### src/rtl/demux16_buf.sv
// demux16_buf: 1-to-16 demultiplexer with a one-word holding register per channel.
// An upstream word is steered to channel in_sel; each channel drains independently.
module demux16_buf #(
  parameter int WIDTH = 4
) (
  input  logic                  clk,
  input  logic                  rst_n,
  input  logic                  in_valid,
  output logic                  in_ready,
  input  logic [3:0]            in_sel,
  input  logic [WIDTH-1:0]      in_data,
  output logic [15:0]           out_valid,
  input  logic [15:0]           out_ready,
  output logic [16*WIDTH-1:0]   out_data,
  output logic [15:0]           acc_cnt
);

  logic [15:0]          r_full;
  logic [16*WIDTH-1:0]  r_data;
  logic [15:0]          r_acc_cnt;
  logic                 w_accept;
  logic [15:0]          w_load;
  logic [15:0]          w_drain;

  // A full channel can still take a word when its consumer drains on the same edge.
  assign in_ready = !r_full[in_sel] || out_ready[in_sel];
  assign w_accept = in_valid && in_ready;
  assign w_drain  = r_full & out_ready;

  // One-hot load strobe for the selected channel on an accept.
  always_comb begin
    w_load = 16'd0;
    if (w_accept) begin
      w_load[in_sel] = 1'b1;
    end else begin
      w_load = 16'd0;
    end
  end

  // Full flags: load wins over drain, so a simultaneous drain+load stays full.
  always_ff @(posedge clk or negedge rst_n) begin
    if (!rst_n) begin
      r_full <= 16'd0;
    end else begin
      r_full <= (r_full & ~w_drain) | w_load;
    end
  end

  // Per-channel data registers change only on load and keep stale data when empty.
  always_ff @(posedge clk or negedge rst_n) begin
    if (!rst_n) begin
      r_data <= {(16*WIDTH){1'b0}};
    end else begin
      for (int k = 0; k < 16; k++) begin
        if (w_load[k]) begin
          r_data[k*WIDTH +: WIDTH] <= in_data;
        end else begin
          r_data[k*WIDTH +: WIDTH] <= r_data[k*WIDTH +: WIDTH];
        end
      end
    end
  end

  // Accepted-word counter, wraps naturally at 16 bits.
  always_ff @(posedge clk or negedge rst_n) begin
    if (!rst_n) begin
      r_acc_cnt <= 16'd0;
    end else if (w_accept) begin
      r_acc_cnt <= r_acc_cnt + 16'd1;
    end else begin
      r_acc_cnt <= r_acc_cnt;
    end
  end

  assign out_valid = r_full;
  assign out_data  = r_data;
  assign acc_cnt   = r_acc_cnt;

endmodule

### config.mk
export PLATFORM = asap7
export DESIGN_NAME = demux16_buf
export DESIGN_NICKNAME = d
export VERILOG_FILES = /design/src/rtl/demux16_buf.sv
export SDC_FILE = /design/constraint.sdc
export NUM_CORES = 1
export LEC_CHECK = 0
export BUFFER_PORTS_ARGS = -buffer_cell BUFx4_ASAP7_75t_R
export CAP_MARGIN = 20
export CORE_ASPECT_RATIO = 0.8
export CORE_UTILIZATION = 45
export CORNER = BC
export CTS_BUF_LIST = BUFx4_ASAP7_75t_R BUFx8_ASAP7_75t_R BUFx16f_ASAP7_75t_R
export CTS_CLUSTER_SIZE = 14
export DETAILED_ROUTE_END_ITERATION = 8
export PLACE_DENSITY = 0.77
export SLEW_MARGIN = 20
export SYNTH_ARGS = -nofsm -noshare
export SYNTH_HDL_FRONTEND = slang
export SYNTH_SLANG_ARGS = --single-unit
### constraint.sdc
# times in ps, capacitances in fF
create_clock -name clk -period 410 [get_ports clk]
set_clock_uncertainty 10 [all_clocks]
set_input_delay 61.5 -clock clk [delete_from_list [all_inputs] [get_ports clk]]
set_output_delay 61.5 -clock clk [all_outputs]
set_load 0.5 [all_outputs]
==> results of run 1 <==
## how the worst max path moves through the flow
stage / slack (ps) / end / cells after the start
finish: 72 / in_ready / 8
global route: 67 / in_ready / 8
CTS: 82 / in_ready / 8
detailed placement: 76 / out_data[35] / 9
global placement: 78 / out_data[28] / 9
floorplan: 121 / in_ready / 9
## power breakdown
| part | total (mW) | internal (mW) | switching, mW |
|---|---|---|---|
| sequential | 0.478 | 0.432 | 0.0464 |
| clock | 0.188 | 0.0734 | 0.115 |
| combinational | 0.426 | 0.267 | 0.159 |
## per-layer routing
layer / track usage, % / up-vias / share of wire [%]
M3: 17.0 / 385 / 46
M5: 2.60 / 0 / 3.8
M4: 4.47 / 64 / 13
M2: 22.9 / 2841 / 37
M1: - / 1881 / -
M6: 0 / 0 / 0
M7: 0 / - / 0
## state kept, by name, summed over array words and instances, names as in the netlist
name,flops
out_data,64
acc_cnt,16
out_valid,16
## cell families after synthesis
logic type | synth area share [%]
other cells | 0.0630
buf+inv | 10.0
simple gates | 18.2
flops | 52.4
compound gates | 15.5
xor+xnor | 3.76
## placed cells by master, fill, tap and decap left out
master and count:
AND2x4 1, AND3x2 2, AO21x1 17, BUFx3 1, BUFx4 133, BUFx8 1, DFFASRHQNx1 96, INVx1 111
INVx2 1, INVx3 2, INVx4 1, NAND2x1 39, NOR2x1 11, OA211x2 16, OA21x2 64, OA33x2 2
OAI21x1 5, OR2x2 8, OR3x1 65, OR4x1 13, OR5x1 2, TIEHIx1 96, XNOR2x1 3, XNOR2x2 13
## area by class of cell
| type | count | area, um^2 | share of cell area [%] |
|---|---|---|---|
| Sequential cell | 96 | 36.4 | 41.4 |
| Clock buffer | 11 | 1.20 | 1.36 |
| Clock inverter | 3 | 0.233 | 0.265 |
| Inverter | 112 | 4.91 | 5.59 |
| Tap cell | 80 | 2.33 | 2.65 |
| Tie cell | 96 | 4.20 | 4.77 |
| Timing Repair Buffer | 124 | 12.6 | 14.4 |
| Multi-Input combinational cell | 261 | 26.0 | 29.6 |
## metrics by stage
stage               instances  instance area [um^2]  power [mW]  setup slack, ps
floorplan                 589                  73.6       0.713              121
global placement          769                  86.5       0.910             77.7
detailed placement        769                  86.5       0.914             76.0
CTS                       783                  87.9        1.10             82.5
global route              783                  87.9        1.13             66.8
finish                    783                  87.9        1.09             72.2
## worst reg2reg max path, stage delays in order, from the launching register on
cell and delay, ps:
DFFASRHQNx1 53, NAND2x1 15, OA211x2 21, OA33x2 19, AND3x2 28, AND2x4 29
BUFx3 51, NOR2x1 36, OA21x2 24
==> flow_summary_export.csv, run 1 <==
group,metric,value,unit
run_status,status,"complete, no violations",
global_route,grtUsageTotal,9.41,%
min_path,hp-start,"out_ready[9]",
floorplanning,initial_utilization,46.5,%
global_route,overflow,0,
route,m3WireLength,729,um
floorplanning,coreArea,149,um^2
yosys,netlist_instances,494,
sta,final_max_slew_viol_count,0,
place,dp_hpwl,1170,um
sta,timing.final.crit_period,338,ps
route,m2_length,583,um
layout,fin_util,58.9,%
global_route,grt_max_degree,97,
sta,setup_violations,0,
route,dr.pass1.iters,4,
place,io_buffers,123,
clock_network,cts_resized,0,
sta,finalHoldViolations,0,
global_route,grt_pass1_vias,4666,
sta,rsz0062_at_grt,"no",
yosys,syn_area_per_cell,0.141,um^2
worst_setup_path,r2r-start,"out_valid[13]",
layout,fin_nets,727,
floorplanning,die_area,208,um^2
flow_run,cap_viol_max_count,0,
sta,worst_pin_slew,235,ps
yosys,yosys_warnings,1,
clock_network,postCtsSetupBuffers,0,
worst_setup_path,required,339,ps
worst_setup_path,cp_cell_sequence,"BUFx4 -> NAND2x1 -> OA211x2 -> OA33x2 -> AND3x2 -> AND2x4 -> INVx1 -> BUFx4",
floorplanning,fp.dieW,15.9,um
yosys,ys.flop_type,"DFFASRHQNx1",
clock_network,htreeDepth,3,
place,gp_routability_congestion,0.567,
clock_network,clk_latency,49,ps
floorplanning,rows,40,
global_route,grt_pass1_wl,2490,um
worst_setup_path,rr_worst_depth,8,
yosys,synthDominantCellAreaShare,52.4,%
route,wl_m4,211,um
yosys,synth_seq_cells,96,
yosys,synth_most_common_cell,"INVx1",
layout,syn2layout_area_growth,26.7,%
clock_network,ctsHoldBuffers,0,
yosys,synth_area,69.4,um^2
worst_setup_path,worst-endpoint-arrival,266,ps
yosys,synthTopCellsByArea,"DFFASRHQNx1 (52%), OA21x2 (9.4%), OR3x1 (8.2%), INVx1 (7.0%), NAND2x1 (4.9%)",
sta,holdWs,11.1,ps
worst_setup_path,max_stage_delay,30,ps
clock_network,cts_root_buf,"BUFx4",
route,avgRoutedWirePerCell,2.02,um
power_and_ir_drop,p_leak,44.1,nW
worst_setup_path,r2r_slack,119,ps
clock_network,cts_tree,"done",
clock_network,cts_made_buffers,9,
route,final_antenna_net_count,0,
sta,finalCritPeriodShare,82.4,%
layout,fillers,820,
layout,diodes,0,
yosys,ys_top_cells_by_count,"INVx1 (111), DFFASRHQNx1 (96), OR3x1 (65)",
route,finalWirelength,1580,um
yosys,synthArstFlopShare,100,%
sta,tns,0,ps
worst_setup_path,crit_fanout,34,
worst_setup_path,cp-end-kind,"output port",
clock_network,cts_sinks,96,
floorplanning,io_pins,124,
power_and_ir_drop,p_per_area,12400,nW/um^2
min_path,whs_path_depth,2,
sta,max_freq,2960,MHz
clock_network,clockBufferDepth,2,
yosys,synth_largest_area_cell,"DFFASRHQNx1",
min_path,hold_class,"primary input to register",
worst_setup_path,critPathTopFamily,"simple AND/OR/NAND/NOR gates",
yosys,ys_seq_area_share,52.4,%
floorplanning,die_h,13.1,um
layout,drive_gt1_share,34.9,%
power_and_ir_drop,max-vdd-ir-drop,3.71,mV
route,drc,0,
worst_setup_path,worstSetupStartpointType,"primary input",
worst_setup_path,crit_buf_inv,3,
worst_setup_path,worst_r2r_endpoint,"out_data[40]",
worst_setup_path,critical_path_class,"primary input to output port",
route,vias_per_cell,6.60,
worst_setup_path,crit_path_start,"in_sel[0]",
route,first_iter_violations,171,
clock_network,path_clk_slew,20,ps
route,num_vias,5171,
worst_setup_path,critPathMostFrequentCell,"BUFx4",
sta,slew_headroom,26.5,%
min_path,min_to,"out_valid[9]",
yosys,yosys.cell_types.count,22,
worst_setup_path,cp_slowest_cell,"AND2x4",
Note: power is estimated with default switching activity, not from simulation.
==> inputs of run 2 (changes only) <==
--- a/config.mk
+++ b/config.mk
@@ -13,7 +13,7 @@
 export CTS_BUF_LIST = BUFx4_ASAP7_75t_R BUFx8_ASAP7_75t_R BUFx16f_ASAP7_75t_R
 export CTS_CLUSTER_SIZE = 14
 export DETAILED_ROUTE_END_ITERATION = 8
-export PLACE_DENSITY = 0.77
+export PLACE_DENSITY = 0.8
 export SLEW_MARGIN = 20
 export SYNTH_ARGS = -nofsm -noshare
 export SYNTH_HDL_FRONTEND = slang
==> constraint.sdc (replaced) <==
# times in ps, capacitances in fF
create_clock -name clk -period 300 [get_ports clk]
set_clock_uncertainty 10 [all_clocks]
set_input_delay 45 -clock clk [delete_from_list [all_inputs] [get_ports clk]]
set_output_delay 45 -clock clk [all_outputs]
set_load 0.5 [all_outputs]
==> run 2 against run 1 <==
Net effect:
- the run now ends with hold timing unresolved
- global-route usage down 0.42 points
- combinational power up 38%
- die area unchanged
- sequential power up 37%
- utilization up 0.75 points
- critical path type is now register to output port
- largest cell class unchanged
==> flow_summary_export.csv, run 2 (same netlist as run 1, synthesis figures left out) <==
group,metric,value,unit
run_status,status,"finished, violations left",
run_status,violations,"hold timing",
route,avgRoutedWirePerCell,1.94,um
layout,final_common_cell,"BUFx4",
power_and_ir_drop,p_per_area,16900,nW/um^2
layout,diodes,0,
clock_network,cts_root_buf,"BUFx4",
clock_network,htreeDepth,3,
sta,holdWs,-4.81,ps
sta,worst_pin_slew,313,ps
worst_setup_path,worst-endpoint-arrival,237,ps
worst_setup_path,worstSetupStartpointType,"register",
min_path,hold_class,"primary input to asynchronous set/reset pin",
floorplanning,io_pins,124,
clock_network,path_clk_slew,21,ps
worst_setup_path,required,245,ps
floorplanning,coreArea,149,um^2
sta,timing.final.crit_period,291,ps
global_route,overflow,0,
sta,setup_violations,0,
route,first_iter_violations,131,
place,gp_routability_congestion,0.580,
layout,drive_gt1_share,36.0,%
route,m3WireLength,705,um
global_route,grtUsageTotal,8.99,%
sta,rsz0062_at_grt,"no",
clock_network,clockBufferDepth,2,
sta,tns,0,ps
place,dp_hpwl,1170,um
worst_setup_path,cp-end-kind,"output port",
clock_network,cts_sinks,96,
global_route,grt_pass1_vias,4822,
global_route,grt_pass1_wl,2420,um
global_route,grt_max_degree,97,
route,wl_m4,247,um
power_and_ir_drop,p_leak,45.2,nW
route,dr.pass1.iters,4,
place,io_buffers,123,
sta,finalCritPeriodShare,97.2,%
layout,largest_register_ff_count,64,
layout,layout_common_cells,"BUFx4 (133), INVx1 (111), DFFASRHQNx1 (96), TIEHIx1 (96), OR3x1 (65)",
flow_run,cap_viol_max_count,0,
route,vias_per_cell,6.57,
clock_network,clk_latency,49,ps
clock_network,cts_made_buffers,9,
worst_setup_path,critical_path_class,"register to output port",
floorplanning,rows,40,
layout,finalInstanceArea,89.1,um^2
place,placed_area,86.8,um^2
clock_network,cts_tree,"done",
floorplanning,die_h,13.1,um
sta,slew_headroom,2.10,%
route,m2_length,525,um
layout,multi_input_area,26.2,um^2
layout,regArea,36.4,um^2
power_and_ir_drop,max-vdd-ir-drop,4.08,mV
sta,max_freq,3430,MHz
route,drc,0,
route,final_antenna_net_count,0,
route,num_vias,5227,
layout,fin_nets,738,
layout,syn2layout_area_growth,28.3,%
layout,fillers,797,
route,finalWirelength,1550,um
floorplanning,fp.dieW,15.9,um
sta,finalHoldViolations,4,
sta,final_max_slew_viol_count,0,
floorplanning,die_area,208,um^2
worst_setup_path,crit_fanout,13,
floorplanning,initial_utilization,46.5,%
run 2: worst max-delay path, cell delays in order, from the launching register on:
cell         delay [ps]
DFFASRHQNx1          52
NAND2x1               7
OA211x2              26
OR4x1                26
AND3x2               22
AND2x6               27
INVx1                 8
BUFx4                17
run 2: timing repair:
| action | CTS | global route |
|---|---|---|
| setup buffers | 2 | 0 |
| endpoints found under the hold margin | 5 | 0 |
| hold buffers | 5 | 0 |
| setup endpoints to repair | 1 | 1 |
| resized for setup | 0 | 1 |
| gates cloned | 0 | 1 |
run 2: final timing paths:
check | cells past startpoint | endpoint | slack, ps | from
worst max-delay path | 7 | in_ready | 9 | out_valid[1]
worst min-delay path | 1 | out_data[54] | -5 | rst_n
worst max register to register | 7 | acc_cnt[13] | 42 | acc_cnt[0]
worst min register to register | 1 | out_valid[0] | 29 | out_valid[0]
max in group asynchronous | 1 | out_data[37] | 182 | rst_n
min in group clk | 3 | out_valid[1] | 6 | out_ready[1]
run 2: power by group:
| part | internal [mW] | switching [mW] | total (mW) |
|---|---|---|---|
| clock | 0.104 | 0.163 | 0.267 |
| sequential | 0.590 | 0.0643 | 0.654 |
| combinational | 0.370 | 0.217 | 0.587 |
run 2: cell type report:
cell class / count / area share [%]
sequential: 96 / 40.9
clock buffer: 11 / 1.34
tie: 96 / 4.71
timing repair buffer: 134 / 15.1
inverter: 112 / 5.52
clock inverter: 5 / 0.426
tap: 80 / 2.62
multi-input combinational: 262 / 29.4
run 2: per-layer routing:
metal / up-vias / part of all wire, % / track usage, %
M1: 1907 / - / -
M4: 76 / 16 / 4.37
M7: - / 0 / 0
M3: 467 / 46 / 16.7
M5: 0 / 4.5 / 2.93
M2: 2777 / 34 / 20.7
M6: 0 / 0 / 0
run 2: stage by stage:
stage	power [mW]	util (%)	cells	setup slack (ps)
after global placement	1.24	58.1	772	11.7
after CTS	1.51	59.5	795	3.27
after detailed placement	1.25	58.1	772	7.22
after global routing	1.56	59.7	796	1.07
final	1.51	59.7	796	8.50
after floorplan	0.974	-	589	42.1
